--- config.mk ---
export PLATFORM = asap7
export DESIGN_NAME = dmem_arbiter
export DESIGN_NICKNAME = d
export VERILOG_FILES = /design/src/rtl/dmem_arb_pkg.sv /design/src/rtl/arb2_pick.sv /design/src/rtl/dmem_arbiter.sv
export SDC_FILE = /design/constraint.sdc
export NUM_CORES = 1
export LEC_CHECK = 0
export ABC_AREA = 1
export ABC_CLOCK_PERIOD_IN_PS = 190
export BUFFER_PORTS_ARGS = -buffer_cell BUFx4_ASAP7_75t_R
export CORE_ASPECT_RATIO = 1.5
export CORE_MARGIN = 0.5
export CORE_UTILIZATION = 50
export CORNER = BC
export DETAILED_ROUTE_END_ITERATION = 10
export PLACE_DENSITY = 0.76
export SLEW_MARGIN = 20
export SYNTH_ARGS = -nofsm -noshare
export SYNTH_HDL_FRONTEND = slang
export SYNTH_HIERARCHICAL = 1
export SYNTH_MINIMUM_KEEP_SIZE = 0
export SYNTH_SLANG_ARGS = --single-unit
--- constraint.sdc ---
# times in ps, capacitances in fF
create_clock -name clk_i -period 190 [get_ports clk_i]
set_input_delay 0 -clock clk_i [delete_from_list [all_inputs] [get_ports clk_i]]
set_output_delay 0 -clock clk_i [all_outputs]
set_load 1 [all_outputs]
--- src/rtl/dmem_arb_pkg.sv ---
// ============================================================================
// Module : dmem_arb_pkg
// Brief  : Shared state encoding and default widths for the data-memory arbiter.
// Rev    : 1.0 - initial release
// ============================================================================
`default_nettype none

package dmem_arb_pkg;

    localparam int ADDR_W_DEF = 32;
    localparam int DATA_W_DEF = 32;

    localparam logic [1:0] ST_IDLE = 2'd0;
    localparam logic [1:0] ST_ACC  = 2'd1;
    localparam logic [1:0] ST_RESP = 2'd2;

    typedef enum logic [1:0] {
        IDLE = ST_IDLE,
        ACC  = ST_ACC,
        RESP = ST_RESP
    } state_e;

endpackage

`default_nettype wire

--- src/rtl/arb2_pick.sv ---
// ============================================================================
// Module : arb2_pick
// Brief  : Two-way winner selection; round-robin when DMEM_ARB_RR_EN is
//          defined, otherwise fixed priority with requester 0 on top.
// Rev    : 1.0 - initial release
// ============================================================================
`default_nettype none

module arb2_pick (
    input  logic       clk_i,
    input  logic       rst_i,
    input  logic [1:0] req_i,
    input  logic       take_i,
    output logic       any_o,
    output logic       win_o
);

    assign any_o = |req_i;

`ifdef DMEM_ARB_RR_EN
    // r_last remembers the previous winner; reset value makes m0 win first.
    logic r_last;

    always_ff @(posedge clk_i) begin
        if (rst_i) begin
            r_last <= 1'b1;
        end else if (take_i) begin
            r_last <= win_o;
        end
    end

    assign win_o = (&req_i) ? ~r_last : req_i[1];
`else
    logic w_unused;
    assign w_unused = &{1'b0, clk_i, rst_i, take_i};

    assign win_o = ~req_i[0];
`endif

endmodule

`default_nettype wire

--- src/rtl/dmem_arbiter.sv ---
// ============================================================================
// Module : dmem_arbiter
// Brief  : Two-requester arbiter for a single data-memory port. One access
//          at a time: grant, memory strobe, ack. Macro DMEM_ARB_RR_EN selects
//          round-robin arbitration (default build is fixed priority).
// Rev    : 1.0 - initial release
// ============================================================================
`default_nettype none

module dmem_arbiter
    import dmem_arb_pkg::*;
#(
    parameter int ADDR_W = ADDR_W_DEF,
    parameter int DATA_W = DATA_W_DEF
) (
    input  logic              clk_i,
    input  logic              rst_i,

    input  logic              m0_req_i,
    input  logic              m0_we_i,
    input  logic [ADDR_W-1:0] m0_addr_i,
    input  logic [DATA_W-1:0] m0_wdata_i,
    output logic              m0_gnt_o,
    output logic              m0_ack_o,
    output logic [DATA_W-1:0] m0_rdata_o,

    input  logic              m1_req_i,
    input  logic              m1_we_i,
    input  logic [ADDR_W-1:0] m1_addr_i,
    input  logic [DATA_W-1:0] m1_wdata_i,
    output logic              m1_gnt_o,
    output logic              m1_ack_o,
    output logic [DATA_W-1:0] m1_rdata_o,

    output logic [ADDR_W-1:0] mem_addr_o,
    output logic [DATA_W-1:0] mem_wdata_o,
    output logic              mem_we_o,
    output logic              mem_re_o,
    input  logic [DATA_W-1:0] mem_rdata_i
);

    state_e            r_state;
    logic              r_who;
    logic              r_we;
    logic [ADDR_W-1:0] r_addr;
    logic [DATA_W-1:0] r_wdata;
    logic [DATA_W-1:0] r_rdata0;
    logic [DATA_W-1:0] r_rdata1;

    logic w_any;
    logic w_win;
    logic w_take;
    logic w_acc;
    logic w_ack;

    assign w_take = (r_state == IDLE) && w_any && !rst_i;
    assign w_acc  = (r_state == ACC);
    // Reset in RESP abandons the access, so the ack must not escape that cycle.
    assign w_ack  = (r_state == RESP) && !rst_i;

    arb2_pick u_pick (
        .clk_i  (clk_i),
        .rst_i  (rst_i),
        .req_i  ({m1_req_i, m0_req_i}),
        .take_i (w_take),
        .any_o  (w_any),
        .win_o  (w_win)
    );

    always_ff @(posedge clk_i) begin
        if (rst_i) begin
            r_state  <= IDLE;
            r_who    <= 1'b0;
            r_we     <= 1'b0;
            r_addr   <= '0;
            r_wdata  <= '0;
            r_rdata0 <= '0;
            r_rdata1 <= '0;
        end else begin
            case (r_state)
                IDLE: begin
                    if (w_any) begin
                        r_state <= ACC;
                        r_who   <= w_win;
                        r_we    <= w_win ? m1_we_i    : m0_we_i;
                        r_addr  <= w_win ? m1_addr_i  : m0_addr_i;
                        r_wdata <= w_win ? m1_wdata_i : m0_wdata_i;
                    end
                end
                ACC: begin
                    r_state <= RESP;
                end
                RESP: begin
                    r_state <= IDLE;
                    if (!r_we) begin
                        if (r_who) begin
                            r_rdata1 <= mem_rdata_i;
                        end else begin
                            r_rdata0 <= mem_rdata_i;
                        end
                    end
                end
                default: begin
                    r_state <= IDLE;
                end
            endcase
        end
    end

    assign m0_gnt_o = w_take && !w_win;
    assign m1_gnt_o = w_take &&  w_win;
    assign m0_ack_o = w_ack && !r_who;
    assign m1_ack_o = w_ack &&  r_who;

    // Read data arrives during RESP; pass it through so it is valid with ack.
    assign m0_rdata_o = (m0_ack_o && !r_we) ? mem_rdata_i : r_rdata0;
    assign m1_rdata_o = (m1_ack_o && !r_we) ? mem_rdata_i : r_rdata1;

    assign mem_addr_o  = w_acc ? r_addr  : '0;
    assign mem_wdata_o = w_acc ? r_wdata : '0;
    assign mem_we_o    = w_acc &&  r_we;
    assign mem_re_o    = w_acc && !r_we;

endmodule

`default_nettype wire
# ---- Yosys cells after proc, flatten, opt, wreduce, memory -nomap -nowiden
# Cells that the tools add are included.
# W data, S select, Z words.
dict set report totals {
  reg_bits 132
  in_bits 166
  out_inout_bits 134
  wordCells 41
}
dict set report classes {
  n_eq_ne 3
  muxes 9
  bitwise_logic 3
  n_reduce_logical 19
}
# op n
set ops {}
lappend ops {{$mux W32} 6}
lappend ops {{$logic_and A1 B1 Y1} 11}
lappend ops {{$reduce_and A3 Y1} 2}
lappend ops {{$pmux W2 S2} 1}
lappend ops {{$logic_not A1 Y1} 3}
lappend ops {{$not A1 Y1} 3}
lappend ops {{$eq A2 B1 Y1 const B} 1}
lappend ops {{$eq A2 B2 Y1 const B} 1}
lappend ops {{$logic_not A2 Y1} 1}
lappend ops {{$mux W2} 1}
lappend ops {{$ne A2 B2 Y1 const B} 1}
lappend ops {{$reduce_and A2 Y1} 1}
lappend ops {{$reduce_or A2 Y1} 1}
lappend ops {{$mux W1} 1}

# ---- Longest topological paths before layout
# Gate-level depths: netlist (run 1).
dict set report depth {
  ltp_word 5
  depth_mapped 9
  depth_no_buf 7
}

# ---- Hierarchy
# Netlist (run 1), hierarchy kept.
# module n_inst cells_each area_each_um2 seq_area_each_um2
set modules_own_cells {}
lappend modules_own_cells {dmem_arbiter 1 1272 154.198 38.491}
lappend modules_own_cells {arb2_pick 1 3 0.277 0.000}

# ---- Worst setup path after synthesis (run 1)
# OpenSTA, ideal clock, no wires.
dict set report synth_path {
  path_type {flip-flop to flip-flop}
  start {reg r_we}
  end {reg r_rdata1[12]}
  setup_time_ps 11.6
  arrival_time_ps 154.7
  required_ps 178.4
  path_slack_ps 23.7
  stages_incl_launch_ff 7
  n_path_buf 2
  synth_period_minus_slack_ps 166.3
  path_cell_list {DFFHQNx1 -> INVx1 -> NOR2x1 -> BUFx3 -> BUFx2 -> NAND3x1 -> AOI21x1}
}
dict set report synth_via {
  elab_chain_cells 2
}
# element line_no
set synth_lines {}
lappend synth_lines {{from (decl)} dmem_arbiter.sv:44} ;# logic r_we;
lappend synth_lines {{from (signal assigned)} dmem_arbiter.sv:85} ;# r_we <= w_win ? m1_we_i : m0_we_i;
lappend synth_lines {{$not A1 Y1 (no source line)} -}
lappend synth_lines {{$reduce_and A3 Y1 (no source line)} -}
lappend synth_lines {{to (signal assigned)} dmem_arbiter.sv:97} ;# r_rdata1 <= mem_rdata_i;
lappend synth_lines {{to (decl)} dmem_arbiter.sv:48} ;# logic [DATA_W-1:0] r_rdata1;
# No other way between the ends.
# A chain may end at the register's enable or synchronous reset.

# ---- Worst setup path after layout (run 1)
dict set report layout_path {
  start {reg r_who}
  end {out m1_rdata_o[6]}
}
dict set report layout_via {
  elab_chain_cells 3
}
# element line_no
set layout_lines {}
lappend layout_lines {{from (decl)} dmem_arbiter.sv:43} ;# logic r_who;
lappend layout_lines {{from (signal assigned)} dmem_arbiter.sv:84} ;# r_who <= w_win;
lappend layout_lines {{$logic_and A1 B1 Y1} dmem_arbiter.sv:113} ;# assign m1_ack_o = w_ack && r_who;
lappend layout_lines {{$logic_and A1 B1 Y1} dmem_arbiter.sv:117} ;# assign m1_rdata_o = (m1_ack_o && !r_we) ? mem_rdata_i : r_rdata1;
lappend layout_lines {{$mux W32} dmem_arbiter.sv:117}
lappend layout_lines {{to (decl)} dmem_arbiter.sv:33} ;# output logic [DATA_W-1:0] m1_rdata_o,
# No other way between the ends.

==> impl_metrics.yaml, run 1 <==
run_status:
  status: "complete, but fails checks"
  violations: "setup timing"
clock_tree:
  cts-root-buf: "BUFx8"
  clock_sinks: 132
  cts_tree: "built"
  worst_skew_pair.late_latency_ps: 59
  htreeDepth: 4
  cts_buffers: 17
  clk_pin_slew_worst_paths_ps: 9
  clockBufferDepth: 2
synthesis:
  syn_inst: 1274
  ys_warn_count: 33
  avgSynthCellArea_um2: 0.1212
  syn_area_um2: 154.4
  syn_nets: 1440
route:
  drt_pre_antenna_iters: 6
  vias: 14750
  finalWirelength_um: 5064
  drt-initial-drc-count: 267
  wl_per_cell_um: 2.280
  drcViolationCount: 0
  vias_per_cell: 6.641
  drtAntennaViolNets: 0
timing:
  timing.hold.ws_ps: 1.454
  relSlewSlack: 0.4083
  final_max_slew_viol_count: 0
  worst_clock_skew_ps: 6.064
  max_slew.worst_pin.slew_ps: 189.4
  finalSetupViolations: 133
  period_share: 1.180
  hold_viol: 0
  max_clock_freq_ghz: 4.459
  fin_setup_tns_ps: -3354
  rsz0062_at_grt: "true"
  min_period_ps: 224.3
  setup_slack_ps: -34.26
power:
  ir_worst_vdd_mv: 11.25
  powerDensity_nw_per_um2: 18850
  finalPower_mw: 4.662
  p_leak_nw: 172.7
layout:
  layout_commonest_cell: "BUFx2"
  final_cell_mix: "467 x BUFx2, 259 x OAI21x1, 211 x BUFx4, 196 x INVx1, 129 x NAND2x1"
  area_growth_pct: 60.19
  fillers: 1039
  layout-drive-gt1-share: 0.5230
  n_antenna_cell: 0
  nNetsFinal: 2216
floorplanning:
  start_util: 0.5077
  die_w_um: 15.35
  die_area_um2: 345.6
  rows: 79
  core_area_um2: 304.1
  die_h_um: 22.52
  ioPinCount: 300
grt:
  gr-usage-all-layers: 0.1482
  grt-ovfl-total: 0
  grt_pass1_wl_um: 6464
  grt_start_max_net_pins: 67
  grt_pass1_vias: 13121
critical_path:
  worstPathArrival_ps: 224
  reg2reg_slack_ps: 0.09
  cp_max_fo: 17
  crit_required_ps: 190
  worstSetupPathType: "register to output pin"
  worstSetupEndpointType: "output pin"
  worstSetupStartpointType: "register"
worst_hold_path:
  hold_class: "primary input to register"
job:
  max_cap_violations: 0
placed_design:
  io_buffers: 299
  hpwl_um: 2334
  finalWeightedCongestion: 0.5521
layer usage:
| layer | GRT usage | up-vias | wire [um] |
|---|---|---|---|
| M7 | 0 | - | 0 |
| M6 | 0 | 0 | 6 |
| M5 | 0.04120 | 4 | 234 |
| M4 | 0.05501 | 254 | 526 |
| M3 | 0.3366 | 1053 | 2832 |
| M2 | 0.2816 | 7896 | 1464 |
| M1 | - | 5543 | - |
worst max-delay path: stages (launching register included):
cell and delay (ps):
DFFHQNx2 51, BUFx6f 17, NOR2x2 16, BUFx10 26
NAND3x1 20, NAND2x1 8, BUFx4 19
flip-flops by register name, indices dropped and copies added (netlist names):
signal,cells
r_addr,32
r_rdata0,32
r_rdata1,32
r_state,2
r_wdata,32
r_we,1
r_who,1
what timing repair did:
item                       CTS  global route
setup buffers               23            35
gates resized for setup    194            83
pin swaps                   17            33
hold buffers               344           122
setup endpoints to repair  133           252
gates cloned                20            12
hold endpoints to repair   132            66
report_power, final:
group          switching [mW]  internal (mW)  total, mW
Sequential             0.0276           1.16       1.18
Clock                   0.523           1.30       1.83
Combinational           0.875          0.780       1.65
Total                    1.43           3.24       4.66
metrics by stage:
stage / std cells / utilization / worst slack, ps / instance area (um2)
floorplan: 1274 / - / 23.67 / 154.4
global placement: 1638 / 0.6056 / 17.12 / 184.1
detailed placement: 1638 / 0.6056 / 13.18 / 184.1
CTS: 2057 / 0.7551 / -31.73 / 229.6
global route: 2221 / 0.8133 / -41.19 / 247.3
finish: 2221 / 0.8133 / -34.26 / 247.3
final timing paths:
kind / start / to / cells past startpoint
hold reg to reg: r_rdata0[15] / r_rdata0[15] / 3
hold / removal: m0_wdata_i[23] / r_wdata[23] / 7
setup reg to reg: r_state[1] / r_wdata[28] / 9
setup / recovery: r_who / m1_rdata_o[6] / 6
final cells by class:
| class | count | area, um2 | share of cell area |
|---|---|---|---|
| multi-input cells | 795 | 98.01 | 0.3963 |
| repair buffers | 899 | 88.14 | 0.3564 |
| flip-flops and latches | 132 | 38.55 | 0.1559 |
| inverters | 204 | 9.258 | 0.03743 |
| clock buffers | 32 | 8.704 | 0.03519 |
| well taps | 158 | 4.607 | 0.01863 |
| repair inverters | 1 | 0.05832 | 0.0002358 |
(Power assumes the default switching activity.)
==> run 2: changes to the inputs <==
--- a/config.mk
+++ b/config.mk
@@ -6,7 +6,7 @@
 export NUM_CORES = 1
 export LEC_CHECK = 0
 export ABC_AREA = 1
-export ABC_CLOCK_PERIOD_IN_PS = 190
+export ABC_CLOCK_PERIOD_IN_PS = 260
 export BUFFER_PORTS_ARGS = -buffer_cell BUFx4_ASAP7_75t_R
 export CORE_ASPECT_RATIO = 1.5
 export CORE_MARGIN = 0.5
==> constraint.sdc (replaced) <==
# times in ps, capacitances in fF
create_clock -name clk_i -period 260 [get_ports clk_i]
set_input_delay 0 -clock clk_i [delete_from_list [all_inputs] [get_ports clk_i]]
set_output_delay 0 -clock clk_i [all_outputs]
set_load 1 [all_outputs]
==> impl_metrics.yaml, run 2 (synthesized netlist as in run 1, its figures left out) <==
clock_tree:
  cts_buffers: 17
  clockBufferDepth: 2
  clk_pin_slew_worst_paths_ps: 9
  clock_sinks: 132
  worst_skew_pair.late_latency_ps: 58
  cts_tree: "built"
  cts-root-buf: "BUFx8"
  htreeDepth: 4
timing:
  worst_clock_skew_ps: 3.321
  setup_slack_ps: -6.710
  period_share: 1.026
  timing.hold.ws_ps: 2.036
  max_clock_freq_ghz: 3.749
  relSlewSlack: 0.3249
  min_period_ps: 266.7
  final_max_slew_viol_count: 0
  max_slew.worst_pin.slew_ps: 216.0
  hold_viol: 0
  finalSetupViolations: 2
route:
  finalWirelength_um: 4210
  drtAntennaViolNets: 0
  drt-initial-drc-count: 176
  drcViolationCount: 0
  vias: 13752
  drt_pre_antenna_iters: 4
  wl_per_cell_um: 1.939
  vias_per_cell: 6.334
run_status:
  status: "complete, but fails checks"
  violations: "setup timing"
grt:
  gr-usage-all-layers: 0.1299
  grt-ovfl-total: 0
  grt_pass1_vias: 12533
  grt_pass1_wl_um: 5792
  grt_start_max_net_pins: 70
layout:
  layout-drive-gt1-share: 0.4988
  layout_commonest_cell: "BUFx2"
  utilization: 0.7500
  n_antenna_cell: 0
  final_cells: 2171
  area_growth_pct: 47.73
  final_cell_mix: "517 x BUFx2, 299 x BUFx4, 259 x OAI21x1, 198 x INVx1, 130 x NAND2x1"
  nNetsFinal: 2166
  fillers: 1214
worst_hold_path:
  hold_class: "primary input to register"
power:
  finalPower_mw: 3.133
  ir_worst_vdd_mv: 7.418
  p_leak_nw: 150.0
  powerDensity_nw_per_um2: 13740
critical_path:
  worstPathArrival_ps: 267
  worstSetupEndpointType: "output pin"
  crit_required_ps: 260
  cp_max_fo: 69
  worstSetupPathType: "register to output pin"
  worstSetupStartpointType: "register"
floorplanning:
  start_util: 0.5077
  core_area_um2: 304.1
  die_area_um2: 345.6
  rows: 79
  die_h_um: 22.52
  die_w_um: 15.35
  ioPinCount: 300
placed_design:
  hpwl_um: 2247
  io_buffers: 299
  finalWeightedCongestion: 0.5459
  dp.cells: 1621
  post-place-ws_ps: 58.72
job:
  max_cap_violations: 0
run 2: stage by stage:
stage | instance area, um2 | setup TNS [ps]
floorplan | 154.4 | 0
global placement | 182.0 | 0
detailed placement | 182.0 | 0
CTS | 214.5 | 0
global route | 228.1 | -10.14
finish | 228.1 | -12.86
run 2: per-layer routing:
metal	global-route usage	wire length, um	vias to the layer above	part of all wire
M7	0	0	-	0
M6	0	0	0	0
M5	0.04341	206	0	0.049
M4	0.04942	408	214	0.097
M3	0.2835	2322	879	0.55
M2	0.2537	1273	7201	0.30
M1	-	-	5458	-
run 2: area by class of cell:
type                    instances  area (um2)  area share
flip-flops and latches        132       38.55      0.1690
multi-input cells             794       94.95      0.4163
clock buffers                  30       7.917     0.03471
clock inverters                 2      0.1750   0.0007671
repair buffers                851       72.80      0.3192
well taps                     158       4.607     0.02020
inverters                     204       9.083     0.03983
run 2: what timing repair did:
| action | CTS | global route |
|---|---|---|
| hold buffers | 335 | 179 |
| setup endpoints to repair | 33 | 64 |
| resized for setup | 1 | 7 |
| hold endpoints to repair | 131 | 32 |
| setup buffers | 0 | 4 |
| pin swaps | 0 | 0 |
run 2: worst max-delay path, cell delays in order (launching register included):
cell and delay (ps):
DFFHQNx2 54, NAND2x2 19, NOR2x2 12, BUFx8 30, AND3x1 27, BUFx4 19
run 2: final timing paths:
kind	from	slack, ps	cells after the start	end
setup / recovery	r_state[1]	-7	5	m1_gnt_o
hold / removal	m0_wdata_i[18]	2	7	r_wdata[18]
setup reg to reg	r_state[1]	34	6	r_wdata[13]
hold reg to reg	r_rdata1[7]	45	3	r_rdata1[7]
run 2: report_power, final:
group / total [mW] / internal, mW / leakage, nW / switching [mW]
Combinational: 1.03 / 0.459 / 120 / 0.573
Sequential: 0.865 / 0.845 / 21.6 / 0.0194
Clock: 1.24 / 0.864 / 7.95 / 0.373
==> run 3: changes to the inputs <==
--- a/config.mk
+++ b/config.mk
@@ -6,8 +6,8 @@
 export NUM_CORES = 1
 export LEC_CHECK = 0
 export ABC_AREA = 1
-export ABC_CLOCK_PERIOD_IN_PS = 260
-export BUFFER_PORTS_ARGS = -buffer_cell BUFx4_ASAP7_75t_R
+export ABC_CLOCK_PERIOD_IN_PS = 270
+export BUFFER_PORTS_ARGS = -buffer_cell BUFx2_ASAP7_75t_R
 export CORE_ASPECT_RATIO = 1.5
 export CORE_MARGIN = 0.5
 export CORE_UTILIZATION = 50
==> constraint.sdc (replaced) <==
# times in ps, capacitances in fF
create_clock -name clk_i -period 270 [get_ports clk_i]
set_input_delay 0 -clock clk_i [delete_from_list [all_inputs] [get_ports clk_i]]
set_output_delay 0 -clock clk_i [all_outputs]
set_load 1 [all_outputs]
==> impl_metrics.yaml, run 3 (synthesized netlist as in run 1, its figures left out) <==
timing:
  rsz0062_at_grt: "false"
  min_period_ps: 268.9
  hold_viol: 0
  finalSetupViolations: 0
  period_share: 0.9959
  max_slew.worst_pin.slew_ps: 177.9
  worst_clock_skew_ps: 3.483
  relSlewSlack: 0.4441
  final_max_slew_viol_count: 0
  fin_setup_tns_ps: 0
  max_clock_freq_ghz: 3.719
layout:
  area_growth_pct: 43.39
  n_antenna_cell: 0
  layout-drive-gt1-share: 0.5059
  final_cells: 2202
  layout_commonest_cell: "BUFx2"
  final_cell_mix: "835 x BUFx2, 259 x OAI21x1, 198 x INVx1, 130 x NAND2x1, 129 x DFFHQNx1"
  fillers: 1278
  nNetsFinal: 2197
route:
  drt-initial-drc-count: 169
  drtAntennaViolNets: 0
  vias_per_cell: 6.420
  wl_per_cell_um: 1.926
  vias: 14136
  drt_pre_antenna_iters: 4
  drcViolationCount: 0
  finalWirelength_um: 4241
floorplanning:
  die_h_um: 22.52
  die_w_um: 15.35
  start_util: 0.5077
  die_area_um2: 345.6
  ioPinCount: 300
  rows: 79
  core_area_um2: 304.1
critical_path:
  startpoint: "r_state[1]"
  worstSetupPathType: "register to output pin"
  worstSetupStartpointType: "register"
  worstSetupEndpointType: "output pin"
  reg2reg_slack_ps: 39
  r2r_end: "r_wdata[29]"
  crit_required_ps: 270
  slowest_delay_ps: 60
  cpMaxStageDelayCell: "DFFHQNx2"
  worstRegToRegCells: 8
  crit_chain: "NAND2x2 > NOR2x2 > BUFx8 > AND3x1 > BUFx2"
  worstSetupEndpoint: "m1_gnt_o"
  cp_max_fo: 69
  rr_startpoint: "r_state[1]"
  worstPathArrival_ps: 269
placed_design:
  finalWeightedCongestion: 0.5532
  dp.cells: 1618
  io_buffers: 299
  hpwl_um: 2186
clock_tree:
  htreeDepth: 4
  cts_buffers: 17
  clk_pin_slew_worst_paths_ps: 9
  cts-root-buf: "BUFx8"
  worst_skew_pair.late_latency_ps: 58
  clock_sinks: 132
  clockBufferDepth: 2
  cts_tree: "built"
power:
  powerDensity_nw_per_um2: 13270
  p_leak_nw: 141.9
  ir_worst_vdd_mv: 6.274
grt:
  gr-usage-all-layers: 0.1328
  grt_pass1_vias: 12640
  grt_pass1_wl_um: 5925
  grt_start_max_net_pins: 70
  grt-ovfl-total: 0
job:
  max_cap_violations: 0
run_status:
  status: "complete, no violations"
worst_hold_path:
  hold_class: "primary input to register"
-- run 3: cell types whose count changed in the layout (fill, tap and decap cells not counted) --
cell / before / now
BUFx2: 517 / 835
BUFx4: 299 / 0
BUFx3: 13 / 26
INVx3: 4 / 8
BUFx12: 5 / 3
BUFx6f: 24 / 23
DFFHQNx1: 128 / 129
DFFHQNx2: 4 / 3
INVx2: 2 / 1
INVx5: 1 / 0
-- run 3: how the worst min path moves through the flow --
stage / startpoint / endpoint / slack (ps) / cells after the start
3_3_place_gp: m1_addr_i[5] / r_addr[5] / 29 / 5
6_report: m0_req_i / r_who / 0.9 / 6
4_1_cts: m1_addr_i[21] / r_addr[21] / -32 / 5
3_5_place_dp: m1_addr_i[5] / r_addr[5] / 30 / 5
5_1_grt: m0_req_i / r_who / 2 / 6
2_1_floorplan: m1_addr_i[0] / r_addr[0] / 16 / 4
-- run 3: where the power goes --
group	total (mW)	internal, mW	switching, mW	leakage [nW]
Clock	1.14	0.784	0.360	7.56
Combinational	0.959	0.402	0.557	113
Sequential	0.834	0.813	0.0208	21.6
Total	2.94	2.00	0.937	142
-- run 3: repair_timing --
action,CTS,global route
hold buffers,331,202
setup buffers,0,19
setup endpoints to repair,10,46
gates resized for setup,1,3
endpoints found under the hold margin,132,71
pin swaps,0,1
-- run 3: final cells by class --
class,instances,area (um2),area share
clock buffers,28,7.450,0.03365
clock inverters,4,0.2916,0.001317
inverters,204,9.098,0.04110
multi-input cells,794,94.95,0.4289
flip-flops and latches,132,38.53,0.1741
well taps,158,4.607,0.02081
repair buffers,882,66.46,0.3002
-- run 3: metal layers --
metal  track usage  wire (um)  share of wire
M2          0.2653       1277           0.30
M3          0.2877       2329           0.55
M4         0.04744        441           0.10
M5         0.04376        192          0.045
M6               0          0              0
M7               0          0              0
-- run 3: critical path: cells and delay by family (launching register included) --
| family | cells | cell delay [ps] |
|---|---|---|
| and+or+nand+nor | 3 | 62 |
| buffers and inverters | 2 | 44 |
| DFF | 1 | 60 |
-- run 3: through the flow --
stage / hold slack (ps) / area (um2) / utilization / power (mW) / setup slack (ps)
floorplan: 16.48 / 154.4 / - / 1.450 / 103.7
global placement: 29.05 / 173.1 / 0.5691 / 1.552 / 62.95
detailed placement: 29.62 / 173.1 / 0.5691 / 1.556 / 60.71
CTS: -32.43 / 204.9 / 0.6740 / 2.830 / 3.706
global route: 2.309 / 221.4 / 0.7280 / 3.006 / 0.5108
finish: 0.9140 / 221.4 / 0.7280 / 2.937 / 1.096
